$ cat src/rtl/param_alu_pkg.sv
// Shared opcode values, FSM state encoding and width helpers for param_alu.
// Latency: none (package only).
// Backpressure: none (package only).
package param_alu_pkg;

    // Operation select values carried on Opcode
    localparam logic [2:0] OP_SLT = 3'b000;  // unsigned A < B -> 1/0
    localparam logic [2:0] OP_ADD = 3'b001;
    localparam logic [2:0] OP_AND = 3'b010;
    localparam logic [2:0] OP_OR  = 3'b011;
    localparam logic [2:0] OP_SUB = 3'b100;
    localparam logic [2:0] OP_XOR = 3'b101;
    localparam logic [2:0] OP_SHL = 3'b110;
    localparam logic [2:0] OP_MUL = 3'b111;

    // Control FSM: EXEC covers every single-cycle op, MUL waits on the iterative multiplier
    typedef enum logic [1:0] {
        ST_IDLE = 2'd0,
        ST_EXEC = 2'd1,
        ST_MUL  = 2'd2
    } state_t;

    // Ceiling log2, usable in constant expressions (shift-amount and counter widths)
    function automatic int clog2(input int value);
        int r;
        r = 0;
        for (int i = 0; i < 32; i++) begin
            if ((64'd1 << i) < 64'(value)) begin
                r = i + 1;
            end
        end
        return r;
    endfunction

endpackage

$ cat src/rtl/param_alu_mul.sv
// Iterative shift-add multiplier, one multiplier bit consumed per cycle.
// Latency: start at edge k, done high in the cycle before edge k+WIDTH; product valid with done.
// Backpressure: start is ignored while busy; no stall once running, RST aborts.
module param_alu_mul
    import param_alu_pkg::*;
#(
    parameter int WIDTH = 16
) (
    input  logic                 CLK,
    input  logic                 RST,
    input  logic                 start,
    input  logic [WIDTH-1:0]     a,
    input  logic [WIDTH-1:0]     b,
    output logic                 busy,
    output logic                 done,
    output logic [2*WIDTH-1:0]   product
);

    localparam int CW = clog2(WIDTH);

    logic [2*WIDTH-1:0] mcand_q, mcand_d;
    logic [2*WIDTH-1:0] acc_q, acc_d;
    logic [WIDTH-1:0]   mplier_q, mplier_d;
    logic [CW-1:0]      cnt_q, cnt_d;
    logic               busy_q, busy_d;
    logic [2*WIDTH-1:0] step;

    // One shift-add iteration per cycle; the final iteration is presented combinationally
    // on product so the parent can register it on the same edge the count expires.
    always_comb begin
        step     = acc_q + (mplier_q[0] ? mcand_q : '0);
        mcand_d  = mcand_q;
        acc_d    = acc_q;
        mplier_d = mplier_q;
        cnt_d    = cnt_q;
        busy_d   = busy_q;
        if (busy_q) begin
            acc_d    = step;
            mcand_d  = mcand_q << 1;
            mplier_d = mplier_q >> 1;
            cnt_d    = cnt_q + CW'(1);
            if (cnt_q == CW'(WIDTH - 1)) begin
                busy_d = 1'b0;
            end
        end else if (start) begin
            mcand_d  = {{WIDTH{1'b0}}, a};
            mplier_d = b;
            acc_d    = '0;
            cnt_d    = '0;
            busy_d   = 1'b1;
        end
    end

    // Iteration state registers, cleared asynchronously so a reset aborts cleanly
    always_ff @(posedge CLK or posedge RST) begin
        if (RST) begin
            mcand_q  <= '0;
            acc_q    <= '0;
            mplier_q <= '0;
            cnt_q    <= '0;
            busy_q   <= 1'b0;
        end else begin
            mcand_q  <= mcand_d;
            acc_q    <= acc_d;
            mplier_q <= mplier_d;
            cnt_q    <= cnt_d;
            busy_q   <= busy_d;
        end
    end

    assign busy    = busy_q;
    assign done    = busy_q && (cnt_q == CW'(WIDTH - 1));
    assign product = step;

endmodule

$ cat src/rtl/param_alu.sv
// Parameterised ALU: captures operands on Enable, single-cycle ops plus optional iterative multiply.
// Latency: result and Done at edge k+1 (single-cycle ops) or edge k+WIDTH (multiply).
// Backpressure: Busy high while executing; Enable and operand changes are ignored until IDLE.
module param_alu
    import param_alu_pkg::*;
#(
    parameter int WIDTH  = 16,
    parameter int MUL_EN = 1
) (
    input  logic             CLK,
    input  logic             RST,
    input  logic             Enable,
    input  logic [WIDTH-1:0] Data_A,
    input  logic [WIDTH-1:0] Data_B,
    input  logic [2:0]       Opcode,
    output logic             Busy,
    output logic             Done,
    output logic             CF,
    output logic             ZF,
    output logic [WIDTH-1:0] Results
);

    localparam int SHW = clog2(WIDTH);

    state_t             state_q, state_d;
    logic [WIDTH-1:0]   a_q, a_d;
    logic [WIDTH-1:0]   b_q, b_d;
    logic [2:0]         op_q, op_d;
    logic [WIDTH-1:0]   res_q, res_d;
    logic               cf_q, cf_d;
    logic               zf_q, zf_d;
    logic               done_q, done_d;

    logic               mul_start;
    logic               mul_busy;
    logic               mul_done;
    logic [2*WIDTH-1:0] mul_product;

    logic [WIDTH-1:0]   exec_res;
    logic               exec_cf;
    logic [WIDTH:0]     add_full;
    logic [WIDTH:0]     sub_full;
    logic [WIDTH:0]     shl_full;
    logic [SHW-1:0]     shamt;

    // Single-cycle datapath on the captured operands; the extra top bit of each
    // widened result is the carry, borrow or last bit shifted out.
    always_comb begin
        shamt    = b_q[SHW-1:0];
        add_full = {1'b0, a_q} + {1'b0, b_q};
        sub_full = {1'b0, a_q} - {1'b0, b_q};
        shl_full = {1'b0, a_q} << shamt;
        exec_res = '0;
        exec_cf  = 1'b0;
        case (op_q)
            OP_SLT: exec_res = WIDTH'(a_q < b_q);
            OP_ADD: begin
                exec_res = add_full[WIDTH-1:0];
                exec_cf  = add_full[WIDTH];
            end
            OP_AND: exec_res = a_q & b_q;
            OP_OR:  exec_res = a_q | b_q;
            OP_SUB: begin
                exec_res = sub_full[WIDTH-1:0];
                exec_cf  = sub_full[WIDTH];
            end
            OP_XOR: exec_res = a_q ^ b_q;
            OP_SHL: begin
                exec_res = shl_full[WIDTH-1:0];
                exec_cf  = shl_full[WIDTH];
            end
            // Multiply only lands here when it is compiled out: result 0, CF 0
            default: begin
                exec_res = '0;
                exec_cf  = 1'b0;
            end
        endcase
    end

    // Control FSM: capture in IDLE, complete in EXEC or when the multiplier finishes
    always_comb begin
        state_d   = state_q;
        a_d       = a_q;
        b_d       = b_q;
        op_d      = op_q;
        res_d     = res_q;
        cf_d      = cf_q;
        zf_d      = zf_q;
        done_d    = 1'b0;
        mul_start = 1'b0;
        case (state_q)
            ST_IDLE: begin
                if (Enable) begin
                    a_d  = Data_A;
                    b_d  = Data_B;
                    op_d = Opcode;
                    if ((Opcode == OP_MUL) && (MUL_EN != 0)) begin
                        mul_start = 1'b1;
                        state_d   = ST_MUL;
                    end else begin
                        state_d = ST_EXEC;
                    end
                end
            end
            ST_EXEC: begin
                res_d   = exec_res;
                cf_d    = exec_cf;
                zf_d    = (exec_res == '0);
                done_d  = 1'b1;
                state_d = ST_IDLE;
            end
            ST_MUL: begin
                if (mul_done) begin
                    res_d   = mul_product[WIDTH-1:0];
                    cf_d    = |mul_product[2*WIDTH-1:WIDTH];
                    zf_d    = (mul_product[WIDTH-1:0] == '0);
                    done_d  = 1'b1;
                    state_d = ST_IDLE;
                end else if (!mul_busy) begin
                    // Multiplier idle without finishing: never expected, recover rather than hang
                    state_d = ST_IDLE;
                end
            end
            default: state_d = ST_IDLE;
        endcase
    end

    // State, operand and result registers; reset leaves ZF=1 to match Results=0
    always_ff @(posedge CLK or posedge RST) begin
        if (RST) begin
            state_q <= ST_IDLE;
            a_q     <= '0;
            b_q     <= '0;
            op_q    <= OP_SLT;
            res_q   <= '0;
            cf_q    <= 1'b0;
            zf_q    <= 1'b1;
            done_q  <= 1'b0;
        end else begin
            state_q <= state_d;
            a_q     <= a_d;
            b_q     <= b_d;
            op_q    <= op_d;
            res_q   <= res_d;
            cf_q    <= cf_d;
            zf_q    <= zf_d;
            done_q  <= done_d;
        end
    end

    generate
        if (MUL_EN != 0) begin : g_mul
            // Multiplier loads straight from the ports on the capture edge
            param_alu_mul #(
                .WIDTH (WIDTH)
            ) u_mul (
                .CLK     (CLK),
                .RST     (RST),
                .start   (mul_start),
                .a       (Data_A),
                .b       (Data_B),
                .busy    (mul_busy),
                .done    (mul_done),
                .product (mul_product)
            );
        end else begin : g_nomul
            assign mul_busy    = 1'b0;
            assign mul_done    = 1'b0;
            assign mul_product = '0;
        end
    endgenerate

    assign Busy    = (state_q != ST_IDLE);
    assign Done    = done_q;
    assign CF      = cf_q;
    assign ZF      = zf_q;
    assign Results = res_q;

endmodule

$ cat config.mk
export PLATFORM = asap7
export DESIGN_NAME = param_alu
export DESIGN_NICKNAME = d
export VERILOG_FILES = /design/src/rtl/param_alu_pkg.sv /design/src/rtl/param_alu_mul.sv /design/src/rtl/param_alu.sv
export SDC_FILE = /design/constraint.sdc
export NUM_CORES = 1
export LEC_CHECK = 0
export ABC_AREA = 1
export BUFFER_PORTS_ARGS = -buffer_cell BUFx2_ASAP7_75t_R
export CORE_ASPECT_RATIO = 1.2
export CORE_MARGIN = 2
export CORE_UTILIZATION = 49
export CORNER = TC
export CTS_CLUSTER_DIAMETER = 30
export CTS_CLUSTER_SIZE = 28
export DETAILED_ROUTE_END_ITERATION = 7
export GPL_TIMING_DRIVEN = 0
export PLACE_DENSITY = 0.79
export SKIP_CTS_REPAIR_TIMING = 1
export SLEW_MARGIN = 10
export SYNTH_ARGS = -nofsm -noshare
export SYNTH_HDL_FRONTEND = slang
export SYNTH_HIERARCHICAL = 1
export SYNTH_MINIMUM_KEEP_SIZE = 0
export SYNTH_SLANG_ARGS = --single-unit
$ cat constraint.sdc
# times in ps, capacitances in fF
create_clock -name CLK -period 1330 [get_ports CLK]
set_clock_uncertainty 10 [all_clocks]
set_input_delay 199.5 -clock CLK [delete_from_list [all_inputs] [get_ports CLK]]
set_output_delay 199.5 -clock CLK [all_outputs]
set_load 5 [all_outputs]
==> impl_metrics.yaml, run 1 <==
sta:
  period_share_pct: 39.88
  finalWorstSetupSlack_ps: 799.6
  drv_slew: 0
  period_needed_ps: 530.4
  worst_pin_slew_ps: 111.8
  tns_ps: 0
  rsz0062_at_grt: "no"
  final_hold_viol_count: 0
  holdWs_ps: 48.83
  setup_viol: 0
  max_freq_mhz: 1885
  max_slew_margin_pct: 65.05
power_and_ir_drop:
  p_comb_share_pct: 61.2
  p_total_mw: 0.9304
  netSwitchingFraction_pct: 47.89
  seqPwrFrac_pct: 22.0
  p_sw_mw: 0.4455
  p_int_mw: 0.4847
  clockPowerShare_pct: 16.8
  irDropWorstVdd_uv: 1863
  powerDensity_nw_per_um2: 3968
  leakage_nw: 175.2
floorplan:
  rows: 83
  die_w_um: 22.96
  die_y_um: 26.75
  io_pins: 58
  core_area_um2: 423.5
  start_util_pct: 49.88
  dieArea_um2: 614.0
setup_path:
  end_kind: "flop"
  rr_startpoint: "g_mul.u_mul/mplier_q[0]"
  start_kind: "flop"
  crit_arrival_ps: 591
  cp_max_fo: 10
  required_ps: 1390
  critical_path.startpoint: "g_mul.u_mul/mplier_q[0]"
  criticalPathCategory: "reg -> reg"
yosys:
  synth_top_cell_by_area: "DFFASRHQNx1"
  yosysSeqAreaShare_pct: 25.30
  netlist.area_leader.share_pct: 25.30
  syn_area_per_cell_um2: 0.1196
  yosys_warnings: 33
  async_flop_share_pct: 100.0
  synth_seq_cells: 141
  ys_types: 43
  synthFlopType: "DFFASRHQNx1"
  synthCells: 1766
  yosys-top-cells-area: "DFFASRHQNx1, NOR2x1, NAND2x1, OAI21x1, AOI21x1"
  syn_area_um2: 211.3
clocking:
  cts_sinks: 141
  cts_buffers: 17
  cts_tree: "done"
  clk_pin_slew_ps: 13
  cts-root-buf: "BUFx8"
  cts.path.max_buffers: 2
  clock_latency_ps: 82
  htree_levels: 4
finish:
  n_antenna_cell: 0
  area.growth.synth_to_final_pct: 10.99
  layout-drive-gt1-share_pct: 22.31
  final_nets: 2026
  final_cell_area_um2: 234.5
  post-route-util_pct: 55.37
  final_cells: 2161
place:
  gp_congestion: 0.6454
  dp_hpwl_um: 4351
  post_dp_cell_area_um2: 227.8
  dp_slack_ps: 807.4
  portBuffers: 57
  dp.cells: 2132
outcome:
  status: "finished, final reports clean"
worst_hold_path:
  hold_start: "Results[2]"
  min_path_type: "reg -> reg"
detailed_routing:
  wl_m3_um: 2843
  route.m4.wl_um: 384
  drc: 0
  wl_um: 5057
  m2Wirelength_um: 1624
  vias_per_cell: 7.217
  dr.max_layer_used: "M5"
  num_vias: 15597
  firstDrtPassIters: 4
  ant_nets: 0
  wl_per_cell_um: 2.340
  drt-initial-drc-count: 332
global_routing:
  grt_use_total_pct: 9.937
  gr-total-overflow: 0
  grt_pass1_vias: 14430
  grt_max_degree: 40
  grt_pass1_wl_um: 7726
job:
  drv_cap: 0
## layout make-up
class,count,area [µm²]
plain buffers,75,7.363
clock buffers,21,5.992
clock inverters,8,0.7144
fillers,2162,189.0
inverters,297,13.37
multi-input cells,1251,137.1
flip-flops and latches,141,53.45
well taps,166,4.841
tie cells,141,6.167
repair buffers,61,5.555
## cell usage in the layout (no fill, tap or decap), types with 14 or more instances in the layout
| cell | Yosys | final |
|---|---|---|
| INVx2 | 13 | 14 |
| BUFx3 | 16 | 16 |
| NOR2x2 | 41 | 41 |
| AND2x2 | 52 | 52 |
| NAND2x2 | 21 | 21 |
| DFFASRHQNx1 | 141 | 141 |
| NOR2x1 | 246 | 246 |
| AND3x1 | 16 | 16 |
| AO221x1 | 30 | 30 |
| TIEHIx1 | 2 | 141 |
| AO21x1 | 84 | 84 |
| XOR2x2 | 85 | 85 |
| OAI21x1 | 148 | 148 |
| BUFx2 | 40 | 98 |
| BUFx16f | 0 | 17 |
| INVx1 | 280 | 278 |
| OA21x2 | 35 | 35 |
| AOI21x1 | 138 | 138 |
| AO22x1 | 40 | 40 |
| NAND2x1 | 217 | 217 |
## state kept, by name, indices dropped and copies added (netlist names)
| register | flops |
|---|---|
| ZF | 1 |
| b_q | 16 |
| op_q | 3 |
| g_mul.u_mul/busy | 1 |
| g_mul.u_mul/mcand_q | 32 |
| Results | 16 |
| state_q | 2 |
| a_q | 16 |
| g_mul.u_mul/acc_q | 32 |
| CF | 1 |
| g_mul.u_mul/mplier_q | 16 |
| Done | 1 |
| g_mul.u_mul/cnt_q | 4 |
## power by group through the flow
stage                     clock network (mW)  registers, mW  logic, mW
final                                  0.156          0.205      0.570
after global routing                   0.161          0.207      0.593
after CTS                              0.157          0.204      0.568
after global placement                     0          0.206      0.558
after floorplan                            0          0.201      0.490
after detailed placement                   0          0.206      0.566
## Yosys cell counts, drive strengths merged (13+ instances only)
cell,instances
AO221,30
BUF,75
OAI21,148
DFFASRHQN,141
NOR2,287
AND2,55
NAND3,13
NAND2,238
AO21,84
AND3,16
INV,297
OA21,35
AOI21,138
AO22,46
XOR2,88
## cell families (layout without fill, tap and decap cells)
group                      count (synthesis)  in the layout  synth area share (%)
buffers and inverters                    372            462                 9.792
DFF                                      141            141                 25.30
other                                      2            141               0.04141
AOI/OAI and AO/OA                        508            508                 27.87
adders and majority gates                  5              5                0.4141
xor gates and xnor gates                 100            100                 7.612
and+or+nand+nor                          638            638                 28.97
## worst max-delay path, stage by stage (launching register included)
cell and delay (ps):
DFFASRHQNx1 64, BUFx12f 26, BUFx12f 25, INVx3 17, NAND2x1 31, FAx1 39, NAND3x1 34, OAI21x1 20
NAND2x1 27, NAND2x1 27, NAND2x1 19, NAND2x1 14, XOR2x2 38, INVx1 10, OR4x1 39, OR3x1 41
OAI21x1 19, OAI21x1 11
## per-layer routing
| layer | vias up | GRT usage [%] |
|---|---|---|
| M7 | - | 0 |
| M6 | 0 | 0 |
| M5 | 0 | 2.999 |
| M4 | 129 | 1.407 |
| M3 | 898 | 23.52 |
| M2 | 8639 | 19.66 |
| M1 | 5931 | - |
## final timing paths
path	end	slack, ps	cells after the start
hold / removal	Results[2]	49	1
max in group asynchronous	g_mul.u_mul/acc_q[9]	1083	4
hold reg to reg	Results[2]	49	1
setup / recovery	CF	800	17
min in group asynchronous	g_mul.u_mul/mplier_q[6]	116	2
setup reg to reg	CF	800	17
Power figures use the tool's default switching activity.
==> run 2: changes to the inputs <==
--- a/config.mk
+++ b/config.mk
@@ -15,7 +15,7 @@
 export CTS_CLUSTER_SIZE = 28
 export DETAILED_ROUTE_END_ITERATION = 7
 export GPL_TIMING_DRIVEN = 0
-export PLACE_DENSITY = 0.79
+export PLACE_DENSITY = 0.81
 export SKIP_CTS_REPAIR_TIMING = 1
 export SLEW_MARGIN = 10
 export SYNTH_ARGS = -nofsm -noshare
==> constraint.sdc (replaced) <==
# times in ps, capacitances in fF
create_clock -name CLK -period 430 [get_ports CLK]
set_clock_uncertainty 10 [all_clocks]
set_input_delay 64.5 -clock CLK [delete_from_list [all_inputs] [get_ports CLK]]
set_output_delay 64.5 -clock CLK [all_outputs]
set_load 5 [all_outputs]
==> run 2 against run 1 <==
The run now ends with setup timing unresolved; worst hold slack got worse by 47 ps; first-iteration DRC count fell by 16%; core utilization rose by 2.1 points; flip-flop and latch count stayed put; worst setup slack got worse by 870 ps; die area stayed put; critical endpoint unchanged; largest cell class unchanged; highest routed layer is now M6.
==> impl_metrics.yaml, run 2 (synthesized netlist as in run 1, its figures left out) <==
outcome:
  status: "finished, violations left"
  violations: "setup timing"
sta:
  max_slew_margin_pct: 65.53
  period_share_pct: 115.6
  finalWorstSetupSlack_ps: -66.99
  worst_pin_slew_ps: 110.3
  period_needed_ps: 497.0
  drv_slew: 0
  max_freq_mhz: 2012
  holdWs_ps: 1.523
  final_hold_viol_count: 0
  rsz0062_at_grt: "yes"
  setup_viol: 3
floorplan:
  core_area_um2: 423.5
  die_y_um: 26.75
  dieArea_um2: 614.0
  die_w_um: 22.96
  rows: 83
  start_util_pct: 49.88
  io_pins: 58
detailed_routing:
  wl_um: 5222
  num_vias: 16156
  drc: 0
  drt-initial-drc-count: 279
  vias_per_cell: 7.206
  ant_nets: 0
  firstDrtPassIters: 4
  wl_per_cell_um: 2.329
clocking:
  clock_latency_ps: 81
  clk_pin_slew_ps: 14
  cts.path.max_buffers: 2
  cts_buffers: 17
  cts_tree: "done"
  cts_sinks: 141
  htree_levels: 4
  cts-root-buf: "BUFx8"
finish:
  final_cell_area_um2: 243.5
  layout_commonest_cell: "INVx1"
  layout-drive-gt1-share_pct: 26.11
  top_regs: "g_mul.u_mul/acc_q x32, g_mul.u_mul/mcand_q x32"
  nFillCells: 2056
  final_cell_mix: "INVx1, NOR2x1, NAND2x1"
  n_antenna_cell: 0
  post-route-util_pct: 57.50
  area.growth.synth_to_final_pct: 15.27
  final_nets: 2104
setup_path:
  start_kind: "flop"
  cp_max_fo: 9
  crit_arrival_ps: 558
  required_ps: 491
  end_kind: "flop"
  criticalPathCategory: "reg -> reg"
global_routing:
  grt_use_total_pct: 10.05
  gr-total-overflow: 0
  grt_max_degree: 42
  grt_pass1_wl_um: 7845
  grt_pass1_vias: 14756
place:
  gp_congestion: 0.6400
  portBuffers: 57
  dp_slack_ps: -83.52
  post_dp_cell_area_um2: 227.8
  dp_hpwl_um: 4324
power_and_ir_drop:
  irDropWorstVdd_uv: 6882
  p_total_mw: 2.964
  leakage_nw: 188.2
  powerDensity_nw_per_um2: 12170
job:
  drv_cap: 0
worst_hold_path:
  min_path_type: "in -> reg"
run 2: changes by cell type in the layout (fill, tap and decap cells not counted), moves of 4 or more:
| cell | change |
|---|---|
| INVx3 | -5 |
| NOR2x1 | -7 |
| BUFx6f | +4 |
| BUFx3 | +40 |
| BUFx2 | +32 |
| INVx1 | -4 |
| NOR2x2 | +7 |
| NAND2x1 | -5 |
| NAND2x2 | +5 |
| INVx2 | +4 |
run 2: critical path: stages (launching register included):
cell,delay (ps)
DFFASRHQNx1,58
BUFx12,31
BUFx12f,23
NOR2x2,18
BUFx3,25
XOR2x2,39
NAND2x1,16
NAND2x1,18
OAI21x1,25
NOR2x2,22
BUFx6f,20
INVx1,9
AOI21x1,15
OAI21x1,13
NAND2x1,21
INVx1,12
OR4x1,33
OR3x1,38
OAI21x1,20
OAI21x1,11
run 2: path summary, 6_finish.rpt:
| kind | slack [ps] | from | to | cells after the start |
|---|---|---|---|---|
| hold / removal | 2 | Data_A[5] | a_q[5] | 2 |
| setup reg to reg | -67 | g_mul.u_mul/mplier_q[0] | CF | 19 |
| max in group asynchronous | 278 | RST | g_mul.u_mul/acc_q[26] | 6 |
| hold reg to reg | 47 | Results[2] | Results[2] | 1 |
| min in group asynchronous | 10 | RST | a_q[13] | 3 |
| setup / recovery | -67 | g_mul.u_mul/mplier_q[0] | CF | 19 |
run 2: layer usage:
layer | vias to the layer above | wire [µm] | track usage, %
M7 | - | 0 | 0
M6 | 0 | 3 | 0
M5 | 2 | 194 | 3.058
M4 | 135 | 422 | 1.213
M3 | 1007 | 2994 | 24.31
M2 | 8922 | 1607 | 19.45
M1 | 6090 | - | -
run 2: per-stage QoR:
step           std cells  setup TNS [ps]
6_report            2242          -140.7
4_1_cts             2164          -287.3
2_1_floorplan       1905          -57.61
3_3_place_gp        2128          -244.1
3_5_place_dp        2132          -274.5
5_1_grt             2242          -175.8
run 2: area by class of cell:
class | count | area [µm²] | area share [%]
Multi-Input combinational cell | 1251 | 137.8 | 56.56
Sequential cell | 141 | 53.45 | 21.95
Inverter | 297 | 13.44 | 5.520
Timing Repair Buffer | 140 | 12.10 | 4.969
Buffer | 74 | 7.363 | 3.023
Tie cell | 141 | 6.167 | 2.532
Clock buffer | 18 | 5.482 | 2.251
Tap cell | 166 | 4.841 | 1.988
Clock inverter | 14 | 2.945 | 1.209
run 2: power by group:
group	switching [mW]	internal (mW)
clock	0.219	0.295
combinational	1.10	0.713
sequential	0.119	0.514
total	1.44	1.52
==> run 3: changes to the inputs <==
--- a/config.mk
+++ b/config.mk
@@ -5,10 +5,9 @@
 export SDC_FILE = /design/constraint.sdc
 export NUM_CORES = 1
 export LEC_CHECK = 0
-export ABC_AREA = 1
+export ABC_AREA = 0
 export BUFFER_PORTS_ARGS = -buffer_cell BUFx2_ASAP7_75t_R
 export CORE_ASPECT_RATIO = 1.2
-export CORE_MARGIN = 2
 export CORE_UTILIZATION = 49
 export CORNER = TC
 export CTS_CLUSTER_DIAMETER = 30
@@ -16,7 +15,6 @@
 export DETAILED_ROUTE_END_ITERATION = 7
 export GPL_TIMING_DRIVEN = 0
 export PLACE_DENSITY = 0.81
-export SKIP_CTS_REPAIR_TIMING = 1
 export SLEW_MARGIN = 10
 export SYNTH_ARGS = -nofsm -noshare
 export SYNTH_HDL_FRONTEND = slang
==> run 3 against run 2 <==
The flow still finishes with violations (setup timing); via count increased by 8.5%; non-clock buffer count increased by 60; sequential power increased by 19%; maximum frequency decreased by 23%; clock-buffer cell count increased by 4; final cell count decreased by 8.0%; largest cell class unchanged; highest routed layer unchanged.
==> impl_metrics.yaml, run 3 <==
yosys:
  synth_top_cell_by_area: "DFFASRHQNx1"
  synth.most_common_cell: "DFFASRHQNx1"
  synth_seq_cells: 141
  syn_area_per_cell_um2: 0.1267
  yosysSeqAreaShare_pct: 26.52
  synth_compound_area_share_pct: 32.83
  syn_area_um2: 201.5
  synth_xor_xnor_area_share_pct: 6.576
  ys_types: 55
  synth-adder-area-share_pct: 2.062
  yosys-top-cells-count: "DFFASRHQNx1, INVx1, BUFx2"
  yosys_warnings: 33
  netlist.area_leader.share_pct: 26.52
  post_synth_and_or_nand_nor_area_fraction_pct: 23.68
  synthCells: 1591
  synth_comb_area_leader: "compound AO/OA/AOI/OAI gates"
  async_flop_share_pct: 100.0
  synthFlopType: "DFFASRHQNx1"
  yosys-top-cells-area: "DFFASRHQNx1, OA211x2, AO21x1, OA21x2, NAND2x1"
global_routing:
  grt_max_degree: 38
  grt_pass1_wl_um: 8105
  gr-total-overflow: 0
  grt_pass1_vias: 15012
  grt_use_total_pct: 12.98
detailed_routing:
  vias_per_cell: 8.500
  route.m4.wl_um: 738
  wl_um: 5456
  drc: 0
  ant_nets: 0
  m2Wirelength_um: 1728
  drt-initial-drc-count: 577
  num_vias: 17526
  wl_per_cell_um: 2.646
  wl_m3_um: 2854
  firstDrtPassIters: 4
power_and_ir_drop:
  irDropWorstVdd_uv: 7155
  leakage_nw: 186.7
  clockPowerShare_pct: 10.8
  p_int_mw: 2.617
  netSwitchingFraction_pct: 43.74
  powerDensity_nw_per_um2: 19770
  p_comb_share_pct: 72.9
  p_sw_mw: 2.034
  p_total_mw: 4.651
  seqPwrFrac_pct: 16.2
outcome:
  status: "finished, violations left"
  violations: "setup timing"
setup_path:
  criticalPathCategory: "reg -> reg"
  max_stage_delay_ps: 61
  required_ps: 477
  crit_arrival_ps: 692
  cp_max_fo: 4
  cpMostUsedCell: "BUFx12f"
  crit_chain: "BUFx6f -> BUFx12f -> BUFx12f -> BUFx12f -> OR2x2 -> FAx1 -> INVx1 -> OA21x2 -> OR3x1 -> AO33x2 -> BUFx6f -> NAND2x2 -> AO21x1 -> XNOR2x2 -> OR4x1 -> OR5x1 -> OR5x1 -> OR4x1 -> OAI21x1 -> AO21x2"
  reg2reg_slack_ps: -215
  slowest_stage: "DFFASRHQNx1"
  start_kind: "flop"
  end_kind: "flop"
clocking:
  cts-root-buf: "BUFx8"
  cts_buffers: 17
  clk_pin_slew_ps: 13
  cts_tree: "done"
  cts.path.max_buffers: 2
  htree_levels: 4
  cts_sinks: 141
  clock_latency_ps: 83
sta:
  finalWorstSetupSlack_ps: -214.5
  setup_viol: 37
  tns_ps: -2611
  worst_pin_slew_ps: 124.4
  drv_slew: 0
  period_share_pct: 149.9
  rsz0062_at_grt: "yes"
  max_slew_margin_pct: 61.13
  final_hold_viol_count: 0
  max_freq_mhz: 1552
  period_needed_ps: 644.5
  holdWs_ps: 9.355
place:
  dp_hpwl_um: 4167
  gp_congestion: 0.6349
  post_dp_cell_area_um2: 218.9
  dp_slack_ps: -241.3
  dp.cells: 1954
  portBuffers: 57
floorplan:
  die_y_um: 24.21
  rows: 81
  die_w_um: 20.51
  start_util_pct: 49.90
  io_pins: 58
  dieArea_um2: 496.7
  core_area_um2: 403.9
finish:
  final_nets: 1928
  n_antenna_cell: 0
  top_regs: "g_mul.u_mul/acc_q x32, g_mul.u_mul/mcand_q x32"
  final_cell_area_um2: 235.3
  final_cells: 2062
  post-route-util_pct: 58.25
  layout-drive-gt1-share_pct: 42.79
  area.growth.synth_to_final_pct: 16.74
  layout_commonest_cell: "BUFx2"
  final_cell_mix: "BUFx2, DFFASRHQNx1, TIEHIx1"
worst_hold_path:
  min_path_type: "in -> async"
job:
  drv_cap: 0
[run 3: changes by cell type after synthesis, sizes merged, moves of 55 or more]
cell,change
AOI21,-84
BUF,+61
INV,-175
NAND2,-135
NOR2,-225
OA21,+55
OA211,+92
OAI21,-88
OR3,+80
XOR2,-67
[run 3: cell type report]
type                       count  area [µm²]
fill                        1942       168.6
buffer                       136       12.16
timing repair buffer         138       13.60
tie                          141       6.167
clock inverter                10      0.9331
clock buffer                  22       6.197
sequential                   141       53.45
multi-input combinational   1190       132.4
inverter                     122       5.599
tap                          162       4.724
[run 3: path summary, 6_finish.rpt]
| kind | cells after the start | from | endpoint |
|---|---|---|---|
| max | 20 | g_mul.u_mul/mplier_q[0] | ZF |
| min | 4 | RST | g_mul.u_mul/mplier_q[2] |
| max reg2reg | 20 | g_mul.u_mul/mplier_q[0] | ZF |
| min reg2reg | 1 | g_mul.u_mul/mplier_q[13] | g_mul.u_mul/mplier_q[12] |
| max in group asynchronous | 6 | RST | g_mul.u_mul/mcand_q[12] |
| min in group CLK | 2 | Data_A[0] | g_mul.u_mul/mcand_q[0] |
[run 3: worst max-delay path: cells and delay by family, from the launching register on]
kind	cells	cell delay (ps)
adder cells (fa/ha/maj)	1	27
XOR/XNOR	1	39
AND/OR/NAND/NOR	7	220
AO/OA/AOI/OAI	5	133
buffers and inverters	6	123
flip-flops	1	61
[run 3: cell families after synthesis]
| group | count (synthesis) |
|---|---|
| other | 2 |
| AOI/OAI and AO/OA | 557 |
| xor gates and xnor gates | 82 |
| DFF | 141 |
| adders and majority gates | 30 |
| buffers and inverters | 258 |
| and+or+nand+nor | 521 |
[run 3: routing by layer]
| metal | vias to the layer above | part of all wire, % | global-route usage, % |
|---|---|---|---|
| M6 | 0 | 0.073 | 0 |
| M1 | 6158 | - | - |
| M5 | 2 | 2.4 | 2.757 |
| M2 | 9650 | 32 | 29.45 |
| M4 | 115 | 14 | 2.547 |
| M7 | - | 0 | 0 |
| M3 | 1601 | 52 | 28.14 |
[run 3: what timing repair did]
action	in CTS	in global routing
resized for setup	35	37
endpoints found under the setup margin	42	77
cloned	0	1
setup buffers	34	31
hold buffers	12	0
pin swaps	33	36
endpoints found under the hold margin	44	0
[run 3: power by group through the flow]
| stage | Clock, mW | Combinational, mW | Sequential (mW) |
|---|---|---|---|
| after floorplan | 0 | 2.64 | 0.743 |
| after global placement | 0 | 3.00 | 0.760 |
| after detailed placement | 0 | 3.03 | 0.763 |
| after CTS | 0.506 | 3.16 | 0.754 |
| after global routing | 0.518 | 3.49 | 0.765 |
| final | 0.504 | 3.39 | 0.755 |
